### src/rtl/mem_arb_pkg.sv
// Shared types for the two-port memory arbiter: FSM state encoding and port index.
package mem_arb_pkg;

    typedef enum logic {
        IDLE    = 1'b0,
        RD_WAIT = 1'b1
    } arb_state_t;

    typedef logic port_idx_t;

    localparam int NUM_PORTS = 2;

endpackage

### src/rtl/rr_arb2.sv
// Two-requester round-robin picker: on a tie, the port not granted most recently wins.
module rr_arb2
    import mem_arb_pkg::*;
(
    input  logic [1:0] req,
    input  port_idx_t  last,
    output logic [1:0] gnt
);

    always_comb begin
        gnt = req;
        if (req == 2'b11) begin
            gnt = last ? 2'b01 : 2'b10;
        end
    end

endmodule

### src/rtl/mem_arbiter.sv
// Arbitrates a processor port and a loader/debug port onto one single-cycle data memory.
// state   | meaning
// IDLE    | arbitrate, issue the winning access to memory in the same cycle
// RD_WAIT | return captured read data (or an error) to the port that issued the read
module mem_arbiter #(
    parameter logic [31:0] DATA_START_ADDRESS = 32'h0080_0000,
    parameter int          DATA_ADDR_BITS     = 13,
    parameter bit          RR_ENABLE          = 1'b1
) (
    input  logic        clk,
    input  logic        rst_n,
    input  logic        p0_req,
    input  logic        p0_we,
    input  logic [31:0] p0_addr,
    input  logic [31:0] p0_wdata,
    output logic        p0_gnt,
    output logic        p0_rvalid,
    output logic [31:0] p0_rdata,
    output logic        p0_err,
    input  logic        p1_req,
    input  logic        p1_we,
    input  logic [31:0] p1_addr,
    input  logic [31:0] p1_wdata,
    output logic        p1_gnt,
    output logic        p1_rvalid,
    output logic [31:0] p1_rdata,
    output logic        p1_err,
    output logic [31:0] mem_addr,
    output logic        mem_re,
    output logic        mem_we,
    output logic [31:0] mem_wdata,
    input  logic [31:0] mem_rdata
);
    import mem_arb_pkg::*;

    arb_state_t  state;
    port_idx_t   sel;
    port_idx_t   sel_q;
    port_idx_t   last_q;
    port_idx_t   rr_last;
    logic        last_vld_q;
    logic        run_q;
    logic        rd_ok_q;
    logic [31:0] addr_q;
    logic [31:0] wdata_q;
    logic [31:0] sel_addr;
    logic [31:0] sel_wdata;
    logic        sel_we;
    logic [1:0]  req;
    logic [1:0]  rr_gnt;
    logic [1:0]  fp_gnt;
    logic [1:0]  gnt;
    logic        issue;
    logic        in_range;
    logic        rd_active;

    assign req = {p1_req, p0_req};

    // Until the first grant, port 0 must win a tie, so present "port 1 was last".
    assign rr_last = last_vld_q ? last_q : 1'b1;

    rr_arb2 u_rr_arb2 (
        .req  (req),
        .last (rr_last),
        .gnt  (rr_gnt)
    );

    assign fp_gnt = p0_req ? 2'b01 : {p1_req, 1'b0};

    // run_q is cleared asynchronously, which keeps every grant low while in reset.
    assign gnt   = (run_q && state == IDLE) ? (RR_ENABLE ? rr_gnt : fp_gnt) : 2'b00;
    assign issue = |gnt;
    assign sel   = gnt[1];

    assign sel_we    = sel ? p1_we    : p0_we;
    assign sel_addr  = sel ? p1_addr  : p0_addr;
    assign sel_wdata = sel ? p1_wdata : p0_wdata;
    assign in_range  = (sel_addr[31:DATA_ADDR_BITS] == DATA_START_ADDRESS[31:DATA_ADDR_BITS]);

    assign mem_re    = issue && !sel_we && in_range;
    assign mem_we    = issue &&  sel_we && in_range;
    assign mem_addr  = issue ? sel_addr  : addr_q;
    assign mem_wdata = issue ? sel_wdata : wdata_q;

    assign rd_active = (state == RD_WAIT);
    assign p0_gnt    = gnt[0];
    assign p1_gnt    = gnt[1];
    assign p0_rvalid = rd_active && !sel_q;
    assign p1_rvalid = rd_active &&  sel_q;
    assign p0_rdata  = (p0_rvalid && rd_ok_q) ? mem_rdata : 32'h0;
    assign p1_rdata  = (p1_rvalid && rd_ok_q) ? mem_rdata : 32'h0;
    assign p0_err    = (p0_rvalid && !rd_ok_q) || (gnt[0] && sel_we && !in_range);
    assign p1_err    = (p1_rvalid && !rd_ok_q) || (gnt[1] && sel_we && !in_range);

    always_ff @(posedge clk or negedge rst_n) begin
        if (!rst_n) begin
            state      <= IDLE;
            run_q      <= 1'b0;
            last_q     <= 1'b0;
            last_vld_q <= 1'b0;
            sel_q      <= 1'b0;
            rd_ok_q    <= 1'b0;
            addr_q     <= 32'h0;
            wdata_q    <= 32'h0;
        end else begin
            run_q <= 1'b1;
            case (state)
                IDLE: begin
                    if (issue) begin
                        last_q     <= sel;
                        last_vld_q <= 1'b1;
                        sel_q      <= sel;
                        rd_ok_q    <= in_range;
                        addr_q     <= sel_addr;
                        wdata_q    <= sel_wdata;
                        if (!sel_we) begin
                            state <= RD_WAIT;
                        end
                    end
                end
                RD_WAIT: state <= IDLE;
                default: state <= IDLE;
            endcase
        end
    end

endmodule

### config.mk
export PLATFORM = asap7
export DESIGN_NAME = mem_arbiter
export DESIGN_NICKNAME = d
export VERILOG_FILES = /design/src/rtl/mem_arb_pkg.sv /design/src/rtl/rr_arb2.sv /design/src/rtl/mem_arbiter.sv
export SDC_FILE = /design/constraint.sdc
export NUM_CORES = 1
export LEC_CHECK = 0
export ABC_AREA = 1
export BUFFER_PORTS_ARGS = -buffer_cell BUFx4_ASAP7_75t_R
export CORE_UTILIZATION = 48
export CORNER = BC
export DETAILED_ROUTE_END_ITERATION = 7
export PLACE_DENSITY = 0.83
export SLEW_MARGIN = 25
export SYNTH_ARGS = -nofsm -noshare
export SYNTH_HDL_FRONTEND = slang
export SYNTH_SLANG_ARGS = --single-unit
### constraint.sdc
# times in ps, capacitances in fF
create_clock -name clk -period 360 [get_ports clk]
set_clock_uncertainty 15 [all_clocks]
set_input_delay 72 -clock clk [delete_from_list [all_inputs] [get_ports clk]]
set_output_delay 72 -clock clk [all_outputs]
set_load 1 [all_outputs]
### asap7_excerpts/config.mk
# Some lines of asap7/config.mk
# The design's config.mk overrides what is set with ?=.
export DONT_USE_CELLS          = *x1p*_ASAP7* *xp*_ASAP7*
export DONT_USE_CELLS          += SDF* ICG*
export IO_PLACER_H             ?= M4
export IO_PLACER_V             ?= M5
export PLACE_DENSITY ?= 0.60
export MIN_ROUTING_LAYER       ?= M2
export MIN_CLK_ROUTING_LAYER   ?= M4
export MAX_ROUTING_LAYER       ?= M7
### asap7_excerpts/tech.lef
# Some lines of asap7/lef/asap7_tech_1x_201209.lef
LAYER M2
  TYPE ROUTING ;
  DIRECTION HORIZONTAL ;
  WIDTH 0.018 ;
  PITCH 0.045 0.036 ;
END M2
LAYER M3
  TYPE ROUTING ;
  DIRECTION VERTICAL ;
  PITCH 0.036 ;
  WIDTH 0.018 ;
END M3
LAYER M4
  TYPE ROUTING ;
  DIRECTION HORIZONTAL ;
  PITCH 0.048 ;
  WIDTH 0.024 ;
END M4
LAYER M5
  TYPE ROUTING ;
  DIRECTION VERTICAL ;
  PITCH 0.048 ;
  WIDTH 0.024 ;
END M5
LAYER M6
  TYPE ROUTING ;
  DIRECTION HORIZONTAL ;
  PITCH 0.064 ;
  WIDTH 0.032 ;
END M6
LAYER M7
  TYPE ROUTING ;
  DIRECTION VERTICAL ;
  PITCH 0.064 ;
  WIDTH 0.032 ;
  TYPE ROUTING ;
  DIRECTION VERTICAL ;
END M7
# Some lines of asap7/lef/asap7sc7p5t_28_R_1x_220121a.lef
SITE asap7sc7p5t
  CLASS CORE ;
  SIZE 0.054 BY 0.270 ;
END asap7sc7p5t
### asap7_excerpts/setRC.tcl
# Some lines of asap7/setRC.tcl
# Resistance in kohm and capacitance in fF, per um of wire. Final timing uses extracted values instead.
set_layer_rc -layer M2 -resistance 4.62311E-02 -capacitance 1.84542E-01
set_layer_rc -layer M3 -resistance 3.63251E-02 -capacitance 1.53955E-01
set_layer_rc -layer M4 -resistance 2.03083E-02 -capacitance 1.89434E-01
set_layer_rc -layer M5 -resistance 1.93005E-02 -capacitance 1.71593E-01
set_layer_rc -layer M6 -resistance 1.18619E-02 -capacitance 1.76146E-01
set_layer_rc -layer M7 -resistance 1.25311E-02 -capacitance 1.47030E-01
set_wire_rc -signal -resistance 3.23151E-02 -capacitance 1.73323E-01
set_wire_rc -clock -resistance 5.13971E-02 -capacitance 1.44549E-01
### asap7_excerpts/cells.lib
/* An excerpt, not the whole library; the values are those that the flow read. It holds, for a
   selection of cell families, the type with the most instances after synthesis of the first run. It
   also covers part of the worst setup path after layout of the first run. Delay tables are given
   for some arcs of that path, cut to the rows and columns near its slews and loads. Where several
   tables fit an arc's edges, the slowest sets its delay; tables that set no delay on this path are
   left out. All files have the units and conditions of the first. Other cells, attributes and
   tables are omitted. */
/* asap7/lib/NLDM/asap7sc7p5t_AO_RVT_FF_nldm_211120.lib.gz */
library (asap7sc7p5t_AO_RVT_FF_nldm_211120) {
  delay_model : table_lookup;
  capacitive_load_unit (1,ff);
  leakage_power_unit : "1pW";
  time_unit : "1ps";
  voltage_unit : "1V";
  nom_temperature : 0;
  nom_voltage : 0.77;
  operating_conditions (PVT_0P77V_0C) {
    process : 1;
    temperature : 0;
    voltage : 0.77;
  }
  lu_table_template (delay_template_7x7_x1) {
    variable_1 : input_net_transition;
    variable_2 : total_output_net_capacitance;
  }
  cell (AOI22x1_ASAP7_75t_R) {
    area : 0.1458;
    leakage_power () {
      value : 122.703;
    }
    pin (Y) {
      direction : output;
      function : "(!A1 * !B1) + (!A1 * !B2) + (!A2 * !B1) + (!A2 * !B2)";
      max_capacitance : 46.08;
      timing () {
        related_pin : "A2";
        timing_sense : negative_unate;
        timing_type : combinational;
        when : "(A1 * !B1 * B2)";
        cell_rise (delay_template_7x7_x1) {
          index_1 ("10, 20, 40");
          index_2 ("0.72, 1.44, 2.88");
          values ( \
            "9.84388, 11.6912, 15.4806", \
            "12.3143, 14.6556, 18.6225", \
            "15.7947, 18.8215, 23.9511" \
          );
        }
      }
    }
    pin (A1) {
      direction : input;
      capacitance : 1.19891;
    }
    pin (A2) {
      direction : input;
      capacitance : 1.33496;
    }
    pin (B1) {
      direction : input;
      capacitance : 1.10319;
    }
    pin (B2) {
      direction : input;
      capacitance : 1.24856;
    }
  }
}
/* asap7/lib/NLDM/asap7sc7p5t_INVBUF_RVT_FF_nldm_220122.lib.gz */
library (asap7sc7p5t_INVBUF_RVT_FF_nldm_211120) {
  lu_table_template (delay_template_7x7_x1) {
    variable_1 : input_net_transition;
    variable_2 : total_output_net_capacitance;
  }
  cell (BUFx4_ASAP7_75t_R) {
    area : 0.10206;
    pin (Y) {
      direction : output;
      function : "A";
      max_capacitance : 184.32;
      timing () {
        related_pin : "A";
        timing_sense : positive_unate;
        timing_type : combinational;
        cell_rise (delay_template_7x7_x1) {
          index_1 ("5, 10, 20, 40");
          index_2 ("2.88, 5.76");
          values ( \
            "17.9418, 20.6091", \
            "19.4929, 22.2241", \
            "22.6094, 25.2545", \
            "27.7883, 30.476" \
          );
        }
      }
    }
    pin (A) {
      direction : input;
      capacitance : 0.581966;
    }
  }
  cell (BUFx8_ASAP7_75t_R) {
    area : 0.17496;
    pin (Y) {
      direction : output;
      function : "A";
      max_capacitance : 368.64;
      timing () {
        related_pin : "A";
        timing_sense : positive_unate;
        timing_type : combinational;
        cell_rise (delay_template_7x7_x1) {
          index_1 ("10, 20, 40");
          index_2 ("46.08, 92.16");
          values ( \
            "34.4816, 50.6124", \
            "37.5684, 53.6823", \
            "42.8544, 58.8361" \
          );
        }
      }
    }
    pin (A) {
      direction : input;
      capacitance : 0.938203;
    }
  }
}
/* asap7/lib/NLDM/asap7sc7p5t_SIMPLE_RVT_FF_nldm_211120.lib.gz */
library (asap7sc7p5t_SIMPLE_RVT_FF_nldm_250407) {
  lu_table_template (delay_template_7x7) {
    variable_1 : input_net_transition;
    variable_2 : total_output_net_capacitance;
  }
  cell (AND3x1_ASAP7_75t_R) {
    area : 0.08748;
    cell_leakage_power : 64.4823;
    leakage_power () {
      value : 64.4823;
    }
    pin (Y) {
      direction : output;
      function : "(A * B * C)";
      max_capacitance : 46.08;
    }
    pin (A) {
      direction : input;
      capacitance : 0.653322;
    }
    pin (B) {
      direction : input;
      capacitance : 0.612447;
    }
    pin (C) {
      direction : input;
      capacitance : 0.645417;
    }
  }
  cell (NAND2x1_ASAP7_75t_R) {
    area : 0.08748;
    cell_leakage_power : 73.0228;
    leakage_power () {
      value : 73.0228;
    }
    pin (Y) {
      direction : output;
      function : "(!A) + (!B)";
      max_capacitance : 46.08;
      timing () {
        related_pin : "A";
        timing_sense : negative_unate;
        timing_type : combinational;
        cell_rise (delay_template_7x7) {
          index_1 ("40, 80, 160");
          index_2 ("2.88, 5.76");
          values ( \
            "24.8797, 33.49", \
            "33.6571, 44.9163", \
            "46.4897, 61.2265" \
          );
        }
      }
      timing () {
        related_pin : "B";
        timing_sense : negative_unate;
        timing_type : combinational;
        cell_fall (delay_template_7x7) {
          index_1 ("80, 160");
          index_2 ("2.88, 5.76");
          values ( \
            "21.5665, 32.2384", \
            "26.0131, 40.2937" \
          );
        }
      }
    }
    pin (A) {
      direction : input;
      capacitance : 1.07898;
    }
    pin (B) {
      direction : input;
      capacitance : 1.08055;
    }
  }
  cell (NOR2x1_ASAP7_75t_R) {
    area : 0.08748;
    cell_leakage_power : 45.8729;
    leakage_power () {
      value : 45.8729;
    }
    pin (Y) {
      direction : output;
      function : "(!A * !B)";
      max_capacitance : 46.08;
    }
    pin (A) {
      direction : input;
      capacitance : 1.08944;
    }
    pin (B) {
      direction : input;
      capacitance : 1.10419;
    }
  }
  cell (NOR2x2_ASAP7_75t_R) {
    area : 0.1458;
    pin (Y) {
      direction : output;
      function : "(!A * !B)";
      max_capacitance : 92.16;
      timing () {
        related_pin : "B";
        timing_sense : negative_unate;
        timing_type : combinational;
        cell_fall (delay_template_7x7) {
          index_1 ("20, 40");
          index_2 ("2.88, 5.76, 11.52, 23.04");
          values ( \
            "11.553, 15.7468, 22.679, 36.2024", \
            "14.6501, 20.1329, 28.7236, 42.6161" \
          );
        }
      }
    }
    pin (A) {
      direction : input;
      capacitance : 2.10831;
    }
    pin (B) {
      direction : input;
      capacitance : 2.22658;
    }
  }
}
/* asap7/lib/NLDM/asap7sc7p5t_SEQ_RVT_FF_nldm_220123.lib */
library (asap7sc7p5t_SEQ_RVT_FF_nldm_220123) {
  lu_table_template (delay_template_7x7) {
    variable_1 : input_net_transition;
    variable_2 : total_output_net_capacitance;
  }
  cell (DFFASRHQNx1_ASAP7_75t_R) {
    area : 0.37908;
    leakage_power () {
      value : 190.671;
    }
    pin (QN) {
      direction : output;
      function : "IQN";
      max_capacitance : 46.08;
      timing () {
        related_pin : "CLK";
        timing_sense : non_unate;
        timing_type : rising_edge;
        cell_fall (delay_template_7x7) {
          index_1 ("10, 20");
          index_2 ("1.44, 2.88, 5.76");
          values ( \
            "41.9779, 48.2945, 57.9249", \
            "44.7739, 51.0991, 60.73" \
          );
        }
      }
    }
    pin (CLK) {
      direction : input;
      capacitance : 0.503152;
    }
    pin (D) {
      direction : input;
      capacitance : 0.623429;
    }
    pin (RESETN) {
      direction : input;
      capacitance : 0.802909;
    }
    pin (SETN) {
      direction : input;
      capacitance : 1.16446;
    }
    ff (IQN,IQNN) {
      clear : "!SETN";
      clocked_on : "CLK";
      next_state : "!D";
      preset : "!RESETN";
    }
  }
}
* Yosys cells after proc, flatten, opt, wreduce, memory -nomap -nowiden
Index checks and enable logic that the tools add are counted.
** Word-level totals
- Input bits :: 166
- Word-level logic and storage cells :: 47
- Flip-flop bits (word level) :: 69
** Cells by class
- Bitwise logic cells :: 1
- Reductions and logical operators :: 23
- Mux-type cells :: 14
- Equal/unequal tests :: 2
** Operators with widths (number)
- two-way mux 32 bit :: 6
- == test 19 x 11 -> 1 bit, second input constant :: 1
- logical AND 1 bit :: 15
- two-way mux 2 bit :: 3
- logical NOT 1 bit :: 4
- two-way mux 1 bit :: 4
- == test 2 bit, second input constant :: 1
- logical OR 1 bit :: 2
- one-hot mux 1 bit (2 select lines) :: 1
- AND reduction 2 bit :: 1
- OR reduction 2 bit :: 1
- inverter 1 bit :: 1

* Longest topological paths before layout
Gate-level depths: netlist of the first run.
- Word-level depth :: 9
- Mapped depth :: 12

* Modules after synthesis
A second synthesis of the first run with hierarchy kept.
** Unflattened totals
- Cells, all modules :: 537
- Area, all modules :: 74.854 µm²
** Modules (own cells, without submodules)
- mem_arbiter :: area an instance 74.445 µm², times used 1, cells an instance 532
- rr_arb2 :: area an instance 0.408 µm², times used 1, cells an instance 5

* Least setup slack after synthesis of the first run
No wires, ideal clock.
- Path type :: input to output
- Start :: in p0_req
- End :: out mem_re
- Required time :: 273.0 ps
- Slack :: 55.2 ps
- Stages on the path :: 10
- Arrival time :: 217.8 ps
- Cell sequence :: INVx2 > AOI21x1 > NOR2x2 > BUFx6f > OAI21x1 > NOR2x1 > NAND2x1 > NOR2x2 > NAND3x2 > NOR2x2
** Between the ends
- Longest elaborated chain between the ends :: 7
- Elaborated cells on any way between the ends :: 10
- Those cells by class :: eq/ne (2); mux (4); reduce/logical (4)
** RTL lines
- start: declaration :: line mem_arbiter.sv:12 : input logic p0_req,
- == test 2 bit :: line rr_arb2.sv:12 : if (req == 2'b11) begin
- two-way mux 2 bit * :: line rr_arb2.sv:12
- two-way mux 2 bit * :: line mem_arbiter.sv:71 : assign gnt = (run_q && state == IDLE) ? (RR_ENABLE ? rr_gnt : fp_gnt) : 2'b00;
- branches (longest 3 deep; another with two-way mux 32 bit)
- logical AND 1 bit * :: line mem_arbiter.sv:80 : assign mem_re = issue && !sel_we && in_range;
- end: declaration :: line mem_arbiter.sv:29 : output logic mem_re,
Mark *: on every way between the ends.

* Worst setup path after layout of the first run
- Start :: reg state (netlist: rd_active)
- End :: out mem_addr[9]
** Between the ends
- Longest elaborated chain between the ends :: 5
- Elaborated cells on any way between the ends :: 6
- Those cells by class :: mux (3); bitwise (1); reduce/logical (2)
** RTL lines
- start: declaration :: line mem_arbiter.sv:36 : arb_state_t state;
- start signal: assignment :: line mem_arbiter.sv:97 : state <= IDLE;
- start signal: assignment :: line mem_arbiter.sv:117 : state <= RD_WAIT;
- start signal: assignment :: line mem_arbiter.sv:121 : RD_WAIT: state <= IDLE;
- inverter 1 bit (no source line) *
- logical AND 1 bit * :: line mem_arbiter.sv:71
- two-way mux 2 bit * :: line mem_arbiter.sv:71
- two-way mux 32 bit / OR reduction 2 bit (equally long branches) :: line mem_arbiter.sv:76, mem_arbiter.sv:72
- two-way mux 32 bit *
- end: declaration :: line mem_arbiter.sv:28 : output logic [31:0] mem_addr,
Mark *: on every way between the ends. The rest lies on a longest branch, timed or not.

* Cells and area after synthesis of the first run, for the excerpt's cell types
** Instances and area
- AOI22x1 :: number 90, total area 13.122 µm²
- DFFASRHQNx1 :: number 69, total area 26.157 µm²
- NAND2x1 :: number 66, total area 5.774 µm²
- AND3x1 :: number 64, total area 5.599 µm²
- NOR2x1 :: number 40, total area 3.499 µm²
- NOR2x2 :: number 5, total area 0.729 µm²
- BUFx4 :: number 1, total area 0.102 µm²
- other types (18) :: number 202, total area 19.931 µm²
- total :: number 537, total area 74.912 µm²

* Worst setup path after layout of the first run, arc by arc
Loads are pin plus wire capacitance. Wire resistance can move a delay away from a plain table lookup.
** Start of the path
- Path type :: register to output
- Launch clock arrival :: 45.5 ps
** Arc by arc
- DFFASRHQNx1 :: pins CLK -> QN, transitions rise -> fall, input wire delay 0.0 ps, input transition 15.0 ps, fanout 4, load capacitance 5.72 fF, arc delay 58.7 ps, output arrival 104.2 ps
- NAND2x1 :: pins A -> Y, transitions fall -> rise, input wire delay 0.8 ps, input transition 41.6 ps, fanout 2, load capacitance 3.13 fF, arc delay 25.9 ps, output arrival 130.9 ps
- NOR2x2 :: pins B -> Y, transitions rise -> fall, input wire delay 0.3 ps, input transition 30.4 ps, fanout 6, load capacitance 7.84 fF, arc delay 20.4 ps, output arrival 151.7 ps
- NAND2x2 :: pins B -> Y, transitions fall -> rise, input wire delay 1.0 ps, input transition 27.7 ps, fanout 3, load capacitance 3.14 fF, arc delay 14.9 ps, output arrival 167.6 ps
- BUFx8 :: pins A -> Y, transitions rise -> rise, input wire delay 0.2 ps, input transition 17.2 ps, fanout 45, load capacitance 65.23 fF, arc delay 32.5 ps, output arrival 200.3 ps
- NAND2x1 :: pins B -> Y, transitions rise -> fall, input wire delay 20.0 ps, input transition 86.6 ps, fanout 2, load capacitance 2.95 fF, arc delay 22.1 ps, output arrival 242.4 ps
- AOI22x1 :: pins A2 -> Y, transitions fall -> rise, input wire delay 0.2 ps, input transition 31.5 ps, fanout 1, load capacitance 0.97 fF, arc delay 15.2 ps, output arrival 257.9 ps
- BUFx4 :: pins A -> Y, transitions rise -> rise, input wire delay 0.1 ps, input transition 19.9 ps, fanout 1, load capacitance 1.17 fF, arc delay 21.0 ps, output arrival 279.0 ps
** At the end point
- Arrival time :: 279.1 ps
- Required time :: 273.0 ps
- Slack :: -6.1 ps

==> summary.md, run 1 <==
| Metric | Value |
|---|---|
| Delay of the slowest critical-path stage | `between 50 and 60 ps` |
| Layout Utilization | `0.760` |
| Final worst slack | `-6.11 ps` |
| Worst min path class | `reg -> reg` |
| Critical path peak fanout | `45` |
| Final period util | `1.02` |
| Static leakage | `~65 nW` |
| Worst-path clk slew | `about 17 ps` |
| Chip height | `between 10 and 15 um` |
| Crit path DAT | `approximately 280 ps` |
| Starting density of the core | `0.496` |
| Clk sinks | `around 70` |
| H-tree Lvls | `3` |
| Pwr dens | `about 9200 nW/um^2` |
| Avg Inst Size Synth | `between 0.1 and 0.15 sq um` |
| Worst-path cell chain | `NAND2x1, NOR2x2, NAND2x2, BUFx8, NAND2x1, AOI22x1, BUFx4` |
| Sequential area share after synthesis | `0.349` |
| Area leader, netlist | `DFFASRHQNx1` |
| Critical Path End Type | `primary output` |
| M2 WL | `680 um` |
| Area share of the largest cell type after synthesis | `0.349` |
| I/O pin cnt | `between 300 and 400` |
| Number of remaining DRC errors | `0` |
| Number of vias per cell | `between 6 and 7` |
| Final Setup Violations | `24` |
| Status | `finished with violations` |
| Total track usage | `0.125` |
| DR pass1 iterations | `4` |
| Post-route ant nets | `0` |
| Mapped Cells | `~540` |
| Synth cell types | `25` |
| Antenna diodes | `0` |
| Slew Limit Fails | `0` |
| Peak VDD IR | `roughly 0.0026 V` |
| Violated checks | `negative setup slack` |
| NumNets Final | `1079` |
| Share of layout cells above drive strength 1 | `0.430` |
| Final Critical Period | `approximately 370 ps` |
| Vias in the first global route | `between 6000 and 7000` |
| Fmax | `between 2 and 3 GHz` |
| Unrepaired setup endpoints after global routing | `yes` |
| Core ar. | `151 sq um` |
| Crit path launch type | `flop` |
| Site Rows | `45` |
| Total Power | `roughly 1.1 mW` |
| Final RePlAce weighted congestion | `0.591` |
| Ys flop type | `DFFASRHQNx1` |
| Fill cell count | `roughly 750` |
| Mapped cell area | `about 75 sq um` |
| TritonCTS Buffers | `9` |
| Initial DRC count | `about 240` |
| Routed length per instance | `approximately 2.1 um` |
| Largest cells by area after synthesis | `DFFASRHQNx1, AOI22x1, AOI21x1, NAND2x1, AND3x1` |
| Seq cells post-synth | `a little under 70` |
| Clk buf depth | `2` |
| Most common library cells after synthesis | `AOI22x1, DFFASRHQNx1, NAND2x1, AND3x1, AOI21x1` |
| WL M3 | `about 1000 um` |
| Final hold vios | `0` |
| First-pass GRT wire length | `about 3400 um` |
| Most used cell, CP | `NAND2x1` |
| IO Port Bufs | `around 300` |
| Asr flop ratio synth | `1.00` |
| Area Growth Syn to Fin | `53.0%` |
| Routed wire length | `2160 um` |
| WS Path Type | `reg -> out` |
| CTS tree | `built` |
| Routed wl M4 | `244 um` |
| Largest net degree at the start of global routing | `70` |
| Area of the die | `approximately 210 sq um` |
| Hpwl dp | `between 1500 and 2000 um` |
| Root buffer cell | `BUFx4` |
| Rel. slew slack | `0.543` |
| Max cap viols | `0` |
| Cell with the most instances after synthesis | `AOI22x1` |
| Worst path slowest cell | `DFFASRHQNx1` |
| Syn. warnings | `1` |
| Die width | `~14 um` |
| GRT overflow | `0` |
| Worst-Skew Late Latency | `roughly 45 ps` |
| Routed vias | `6972` |
| Worst EP required | `roughly 270 ps` |
| Worst-margin pin slew | `146 ps` |
-- placed cells by master (no fill, tap or decap), types with 5 or more instances in the layout --
master       count
NOR3x1          11
AOI22x1         90
NOR2x1          40
AND3x1          64
NAND2x1         55
INVx2            5
AOI21x1         62
AND2x2           6
NAND2x2         14
DFFASRHQNx1     69
NOR2x2           5
BUFx6f          11
AO21x1          32
BUFx4          307
OAI21x1         10
BUFx3           29
TIEHIx1         70
INVx1           17
-- path summary, 6_finish.rpt --
check	slack (ps)	from	end	cells after the start
max	-6	rd_active	mem_addr[9]	7
min	27	wdata_q[7]	wdata_q[7]	1
max reg2reg	95	rd_active	rd_ok_q	12
min reg2reg	27	wdata_q[7]	wdata_q[7]	1
max in group asynchronous	261	rst_n	addr_q[9]	1
min in group asynchronous	30	rst_n	wdata_q[15]	1
-- cells by family after synthesis --
| family | count (synthesis) | synth area share |
|---|---|---|
| AO/OA/AOI/OAI | 196 | 0.327 |
| buffers and inverters | 71 | 0.0660 |
| flip-flops | 69 | 0.349 |
| other | 1 | 0.000584 |
| AND/OR/NAND/NOR | 200 | 0.257 |
-- flip-flops by register name, summed over array words and instances, names as in the netlist --
| name | flops |
|---|---|
| last_q | 1 |
| rd_ok_q | 1 |
| addr_q | 32 |
| last_vld_q | 1 |
| wdata_q | 32 |
| run_q | 1 |
| rd_active | 1 |
-- area by class of cell --
cell class                 instances  area (sq um)  area share
multi-input combinational        396          44.4       0.388
sequential                        69          26.2       0.228
timing repair buffer             344          35.4       0.309
clock buffer                      14          1.71      0.0149
tie                               70          3.06      0.0267
tap                               90          2.62      0.0229
inverter                          23          1.11     0.00967
clock inverter                     2         0.160     0.00140
-- through the flow --
step	instances	hold WS [ps]	instance area (sq um)	setup TNS, ps	setup WS, ps
finish	1008	27.1	115	-77.7	-6.11
floorplan	606	25.0	77.9	0	55.2
global route	1008	27.1	115	-601	-16.7
CTS	1001	27.1	113	-16.1	-4.46
detailed placement	970	26.5	110	0	5.82
global placement	970	26.1	110	0	8.50
-- power breakdown --
part	total (mW)	internal, mW	switching [mW]
sequential	0.359	0.318	0.0414
clock	0.223	0.119	0.104
combinational	0.471	0.250	0.221
-- metal layers --
layer	GRT usage	vias up	share of wire
M1	-	2589	-
M2	0.253	3662	0.32
M3	0.244	541	0.48
M4	0.0400	180	0.11
M5	0.0770	0	0.095
M6	0	0	0
M7	0	-	0
-- critical path, delay by kind of cell, from the launching register on --
kind / cells / cell delay [ps]
AO/OA/AOI/OAI: 1 / 15
buffers and inverters: 2 / 54
flip-flops: 1 / 59
AND/OR/NAND/NOR: 4 / 83
-- repair_timing --
item / in CTS / in global routing
hold buffers: 0 / 0
setup buffers: 14 / 7
gates cloned: 1 / 0
endpoints found under the setup margin: 49 / 58
pin swaps: 19 / 15
resized for setup: 17 / 14
(Power assumes the default switching activity.)
==> inputs of run 2 (changes only) <==
--- a/config.mk
+++ b/config.mk
@@ -6,11 +6,12 @@
 export NUM_CORES = 1
 export LEC_CHECK = 0
 export ABC_AREA = 1
-export BUFFER_PORTS_ARGS = -buffer_cell BUFx4_ASAP7_75t_R
-export CORE_UTILIZATION = 48
+export CORE_UTILIZATION = 56
 export CORNER = BC
 export DETAILED_ROUTE_END_ITERATION = 7
-export PLACE_DENSITY = 0.83
+export DONT_BUFFER_PORTS = 1
+export PLACE_DENSITY = 0.74
+export SETUP_SLACK_MARGIN = 30.0
 export SLEW_MARGIN = 25
 export SYNTH_ARGS = -nofsm -noshare
 export SYNTH_HDL_FRONTEND = slang
==> summary.md, run 2 (same netlist as run 1, synthesis figures left out) <==
| Metric | Value |
|---|---|
| Final period util | `0.979 (-0.0381)` |
| Largest net degree at the start of global routing | `70 (unchanged)` |
| Final worst slack | `7.60 ps (+13.7 ps)` |
| Power Internal | `0.541 mW (-21%)` |
| Number of vias per cell | `8.08 (+17%)` |
| Fill cell count | `659 (-13%)` |
| Final Critical Period | `352 ps (-13.7 ps)` |
| Worst-margin pin slew | `171 ps (+24.7 ps)` |
| Static leakage | `42.5 nW (-35%)` |
| Die width | `13.6 um (-6.4%)` |
| Largest registers | `addr_q: 32 flops, wdata_q: 32 flops` |
| H-tree Lvls | `3 (unchanged)` |
| Final Non-Filler Cells | `714 (-29%)` |
| Root buffer cell | `BUFx4` |
| Worst slack at placement | `32.1 ps (+26.3 ps)` |
| Switch Pwr | `0.337 mW (-8.0%)` |
| Number of remaining DRC errors | `0 (unchanged)` |
| I/O pin cnt | `302 (unchanged)` |
| Crit path DAT | `265 ps (-14 ps)` |
| Initial DRC count | `235 (-0.84%)` |
| Crit path launch type | `flop` |
| Final hold slack | `9.04 ps (-18.1 ps)` |
| Commonest non-fill, non-tap cell in the layout | `AOI22x1` |
| Max cap viols | `0 (unchanged)` |
| Routed wire length | `1840 um (-15%)` |
| Worst min path class | `in -> async` |
| Core ar. | `130 sq um (-14%)` |
| Most frequent cells in the layout | `AOI22x1, TIEHIx1, DFFASRHQNx1, AND3x1, AOI21x1` |
| Peak VDD IR | `0.00303 V (+16%)` |
| Clk sinks | `69 (unchanged)` |
| Post-Place Cell Area | `78.3 sq um (-29%)` |
| Status | `finished clean` |
| Worst-path clk slew | `18 ps (about the same)` |
| Flop pwr share | `0.408 (+0.067)` |
| Switching portion of total power | `0.383 (+0.0358)` |
| IO Port Bufs | `0 (-100%)` |
| Antenna diodes | `0 (unchanged)` |
| Setup TNS | `0 ps (+77.7 ps)` |
| Total Power | `0.878 mW (-17%)` |
| Clk buf depth | `2 (unchanged)` |
| Routed vias | `5770 (-17%)` |
| Fmax | `2.84 GHz (+3.9%)` |
| Rel. slew slack | `0.465 (-0.0773)` |
| Highest Signal Layer | `M5` |
| Site Rows | `42 (-6.7%)` |
| WS Path Type | `reg -> out` |
| WL M3 | `795 um (-22%)` |
| NumNets Final | `792 (-27%)` |
| GRT overflow | `0 (unchanged)` |
| Starting density of the core | `0.574 (+0.0779)` |
| Routed wl M4 | `321 um (+32%)` |
| First-pass GRT wire length | `2670 um (-21%)` |
| Critical Path End Type | `primary output` |
| DR pass1 iterations | `4 (unchanged)` |
| Final RePlAce weighted congestion | `0.594 (+0.47%)` |
| M2 WL | `529 um (-22%)` |
| Critical path peak fanout | `11 (-76%)` |
| Unrepaired setup endpoints after global routing | `yes` |
| Final Setup Violations | `0 (-100%)` |
| Final non-filler cell area | `86.4 sq um (-25%)` |
| TritonCTS Buffers | `9 (unchanged)` |
| Dpl cells | `659 (-32%)` |
| Pwr dens | `10200 nW/um^2 (+11%)` |
| Worst-Skew Late Latency | `47 ps (+2 ps)` |
| Share of layout cells above drive strength 1 | `0.175 (-0.256)` |
| Chip height | `13.6 um (-6.4%)` |
| Area of the die | `184 sq um (-12%)` |
| Combinational power share | `0.370 (-0.077)` |
| Vias in the first global route | `5142 (-24%)` |
| Post-route ant nets | `0 (unchanged)` |
| R2R setup slack | `104 ps (+9 ps)` |
| Layout Utilization | `0.663 (-0.0972)` |
| CTS tree | `built` |
| Worst EP required | `273 ps (about the same)` |
| Slew Limit Fails | `0 (unchanged)` |
| Total track usage | `0.115 (-0.00950)` |
| Routed length per instance | `2.57 um (+20%)` |
| Area Growth Syn to Fin | `15.4%` |
| Clk pwr share | `0.221 (+0.009)` |
| Final hold vios | `0 (unchanged)` |
| Hpwl dp | `1400 um (-19%)` |
## run 2: cell count changes in the layout (fill, tap and decap cells not counted), sizes merged
| cell | change |
|---|---|
| BUF | -290 |
| NOR2 | +1 |
| INV | +1 |
## run 2: critical path: stages, from the launching register on
cell         delay [ps]
DFFASRHQNx1          48
BUFx3                20
NAND3x2              19
BUFx6f               23
OA21x2               22
NOR2x2               10
NAND3x1              21
NOR3x1               19
NAND3x2              19
NOR2x2               10
## run 2: path summary, 6_finish.rpt
check                       startpoint     endpoint  depth (start not counted)
hold reg to reg            wdata_q[14]  wdata_q[14]                          1
hold / removal                   rst_n   wdata_q[6]                          1
setup / recovery             rd_active       mem_we                          9
min in group clk           p0_wdata[6]   wdata_q[6]                          2
max in group asynchronous        rst_n   addr_q[14]                          2
setup reg to reg             rd_active      rd_ok_q                         12
## run 2: layout make-up
| type | count | area, sq um | share of cell area |
|---|---|---|---|
| inverter | 23 | 1.14 | 0.0132 |
| multi-input combinational | 397 | 44.7 | 0.517 |
| clock inverter | 3 | 0.248 | 0.00287 |
| timing repair buffer | 56 | 7.36 | 0.0852 |
| tap | 84 | 2.45 | 0.0283 |
| sequential | 69 | 26.2 | 0.303 |
| clock buffer | 12 | 1.30 | 0.0150 |
| tie | 70 | 3.06 | 0.0354 |
## run 2: repair_timing
| item | CTS | global route |
|---|---|---|
| endpoints found under the hold margin | 69 | 0 |
| hold buffers | 1 | 0 |
| pin swaps | 9 | 18 |
| setup buffers | 15 | 18 |
| endpoints found under the setup margin | 64 | 127 |
| gates resized for setup | 29 | 38 |
| cloned | 3 | 1 |
## run 2: metal layers
| metal | track usage | up-vias |
|---|---|---|
| M3 | 0.202 | 583 |
| M7 | 0 | - |
| M4 | 0.0784 | 188 |
| M2 | 0.229 | 2984 |
| M5 | 0.0661 | 0 |
| M6 | 0 | 0 |
| M1 | - | 2015 |
## run 2: power by group through the flow
stage	Combinational [mW]	Sequential (mW)	Clock, mW
floorplan	0.259	0.362	0
global placement	0.277	0.364	0
detailed placement	0.280	0.365	0
CTS	0.301	0.359	0.196
global route	0.340	0.361	0.206
finish	0.325	0.359	0.194
==> inputs of run 3 (changes only) <==
--- a/config.mk
+++ b/config.mk
@@ -6,6 +6,7 @@
 export NUM_CORES = 1
 export LEC_CHECK = 0
 export ABC_AREA = 1
+export CORE_MARGIN = 1.2
 export CORE_UTILIZATION = 56
 export CORNER = BC
 export DETAILED_ROUTE_END_ITERATION = 7
@@ -15,4 +16,6 @@
 export SLEW_MARGIN = 25
 export SYNTH_ARGS = -nofsm -noshare
 export SYNTH_HDL_FRONTEND = slang
+export SYNTH_HIERARCHICAL = 1
+export SYNTH_MINIMUM_KEEP_SIZE = 0
 export SYNTH_SLANG_ARGS = --single-unit
==> summary.md, run 3 <==
| Metric | Value |
|---|---|
| Violated checks | `negative setup slack` |
| Crit path max-delay family | `simple AND/OR/NAND/NOR gates` |
| CP Depth | `11 (+2)` |
| Antenna diodes | `0 (unchanged)` |
| Slew Limit Fails | `0 (unchanged)` |
| Final non-filler cell area | `94.6 sq um (+9.4%)` |
| Flop pwr share | `0.378 (-0.030)` |
| Area Growth Syn to Fin | `26.3%` |
| Routed vias | `6175 (+7.0%)` |
| Die width | `14.0 um (+2.9%)` |
| DR pass1 iterations | `4 (unchanged)` |
| Vias in the first global route | `5207 (+1.3%)` |
| Switching portion of total power | `0.381 (-0.00232)` |
| Min-Delay Path Depth | `2` |
| Area of the die | `195 sq um (+5.9%)` |
| Ys flop type | `DFFASRHQNx1` |
| Starting density of the core | `0.574 (about the same)` |
| Final worst slack | `-4.45 ps (-12.0 ps)` |
| Worst path slowest cell | `DFFASRHQNx1` |
| Switch Pwr | `0.432 mW (+28%)` |
| GRT overflow | `0 (unchanged)` |
| Static leakage | `51.4 nW (+21%)` |
| Core ar. | `130 sq um (unchanged)` |
| Routed length per instance | `2.70 um (+5.0%)` |
| Final period util | `1.01 (+0.0335)` |
| Most frequent cells in the layout | `OAI22x1, TIEHIx1, DFFASRHQNx1, BUFx3, AND3x1` |
| Worst-path cell chain | `INVx2, OR2x2, AOI21x1, INVx2, OR4x1, NAND2x1, NOR2x1, NAND2x1, NOR2x2, NAND3x2, NOR2x2` |
| Worst slack at placement | `27.1 ps (-5.09 ps)` |
| Crit path launch type | `flop` |
| Final Non-Filler Cells | `773 (+8.3%)` |
| Final Setup Violations | `4 (+4)` |
| First-pass GRT wire length | `2820 um (+5.7%)` |
| Cell with the most instances after synthesis | `OAI22x1` |
| Commonest non-fill, non-tap cell in the layout | `OAI22x1` |
| Pwr dens | `12000 nW/um^2 (+18%)` |
| Asr flop ratio synth | `1.00 (unchanged)` |
| Hpwl dp | `1460 um (+4.1%)` |
| Worst-margin pin slew | `108 ps (-63.5 ps)` |
| WL M3 | `900 um (+13%)` |
| Critical path peak fanout | `5 (-6)` |
| Largest registers | `addr_q: 32 flops, wdata_q: 32 flops` |
| Max cap viols | `0 (unchanged)` |
| Share of layout cells above drive strength 1 | `0.277 (+0.103)` |
| Seq cells post-synth | `69 (unchanged)` |
| Crit path DAT | `277 ps (+12 ps)` |
| Final Critical Period | `364 ps (+12.0 ps)` |
| Largest net degree at the start of global routing | `70 (unchanged)` |
| I/O pin cnt | `302 (unchanged)` |
| Worst reg-to-reg path cell count | `13 (+1)` |
| Worst min path class | `in -> reg` |
| Setup TNS | `-16.2 ps (-16.2 ps)` |
| Status | `finished with violations` |
| Chip height | `14.0 um (+2.9%)` |
| IO Port Bufs | `0 (unchanged)` |
| Clk buf depth | `2 (unchanged)` |
| Initial DRC count | `155 (-34%)` |
| Post-route ant nets | `0 (unchanged)` |
| Area leader, netlist | `DFFASRHQNx1` |
| Power Internal | `0.701 mW (+29%)` |
| Layout Utilization | `0.725 (+0.0624)` |
| WS Path Type | `reg -> out` |
| Area share of the largest cell type after synthesis | `0.349 (about the same)` |
| Number of remaining DRC errors | `0 (unchanged)` |
| Unrepaired setup endpoints after global routing | `yes` |
| Worst path bufs/invs | `2 (unchanged)` |
| TritonCTS Buffers | `9 (unchanged)` |
| Post-Place Cell Area | `78.7 sq um (+0.58%)` |
| Most common library cells after synthesis | `OAI22x1, NOR2x1, DFFASRHQNx1, AND3x1, AOI21x1` |
| CTS tree | `built` |
| Final hold vios | `0 (unchanged)` |
| Synth cell types | `25 (unchanged)` |
| Routed wire length | `2090 um (+14%)` |
| H-tree Lvls | `3 (unchanged)` |
| Rel. slew slack | `0.664 (+0.198)` |
| Delay of the slowest critical-path stage | `47 ps (about the same)` |
| Clk sinks | `69 (unchanged)` |
| Avg Inst Size Synth | `0.139 sq um (about the same)` |
| NumNets Final | `850 (+7.3%)` |
| Total track usage | `0.114 (-0.000869)` |
| Worst-Skew Late Latency | `46 ps (about the same)` |
| Combinational power share | `0.433 (+0.063)` |
| Worst-path clk slew | `17 ps (about the same)` |
| Number of vias per cell | `7.99 (-1.1%)` |
| Site Rows | `42 (unchanged)` |
| Dpl cells | `664 (+0.76%)` |
| Final RePlAce weighted congestion | `0.573 (-3.6%)` |
| Worst EP required | `273 ps (about the same)` |
| Mapped cell area | `74.9 sq um (about the same)` |
| Largest cells by area after synthesis | `DFFASRHQNx1, OAI22x1, NOR2x1, AOI21x1, AND3x1` |
| Sequential area share after synthesis | `0.349 (about the same)` |
| Fmax | `2.74 GHz (-3.3%)` |
| Critical Path End Type | `primary output` |
| Peak VDD IR | `0.00336 V (+11%)` |
| Routed wl M4 | `348 um (+8.4%)` |
| Syn. warnings | `33 (+32)` |
| M2 WL | `626 um (+18%)` |
| Clk pwr share | `0.189 (-0.032)` |
| Root buffer cell | `BUFx4` |
| Mapped Cells | `537 (unchanged)` |
[run 3: cell count changes in the layout (fill, tap and decap cells not counted), moves of 13 or more]
cell	delta
AOI22x1	-90
NOR2x2	+21
OAI22x1	+90
NAND2x1	-36
BUFx3	+38
OAI21x1	+13
[run 3: layout make-up]
class,instances,area (sq um)
multi-input combinational,394,45.7
fill,605,35.9
sequential,69,26.2
timing repair buffer,110,13.8
tie,70,3.06
tap,84,2.45
clock buffer,14,1.59
inverter,28,1.43
clock inverter,2,0.190
timing repair inverter,2,0.190
[run 3: repair_timing]
action                     4_1_cts  5_1_grt
cloned                           5       11
hold endpoints to repair        69        0
setup endpoints to repair       68       68
gates resized for setup         18       85
pin swaps                       14       55
hold buffers                     1        0
setup buffers                   12       62
[run 3: final timing paths]
| path | from | endpoint | slack, ps |
|---|---|---|---|
| worst min register to register | last_vld_q | last_vld_q | 24 |
| min in group asynchronous | rst_n | wdata_q[0] | 9 |
| worst max-delay path | sel_q | mem_we | -4 |
| worst max register to register | sel_q | rd_ok_q | 94 |
| worst min-delay path | p1_wdata[1] | wdata_q[1] | 8 |
| max in group asynchronous | rst_n | wdata_q[13] | 244 |
[run 3: cells by family (layout without fill, tap and decap cells)]
| group | after synthesis | count (layout) | synth area share |
|---|---|---|---|
| simple gates | 188 | 191 | 0.240 |
| flops | 69 | 69 | 0.349 |
| other cells | 1 | 70 | 0.000584 |
| buf+inv | 76 | 156 | 0.0725 |
| compound gates | 203 | 203 | 0.338 |
[run 3: layer usage]
metal  part of all wire  GRT usage  vias to the layer above
M7                    0          0                        -
M6                    0          0                        0
M5                 0.10     0.0748                        0
M4                 0.17     0.0700                      176
M3                 0.43      0.198                      620
M2                 0.30      0.229                     3250
M1                    -          -                     2129
[run 3: power by group through the flow]
stage	Sequential (mW)	Combinational, mW	Clock (mW)
final	0.428	0.491	0.214
after global routing	0.432	0.511	0.224
after floorplan	0.422	0.335	0
after detailed placement	0.427	0.368	0
after CTS	0.421	0.395	0.215
after global placement	0.426	0.363	0
[run 3: through the flow]
step                hold WS, ps  total power [mW]
floorplan                  20.6             0.757
global placement           22.4             0.789
detailed placement         22.3             0.795
CTS                        10.8              1.03
global route               5.66              1.17
finish                     8.09              1.13
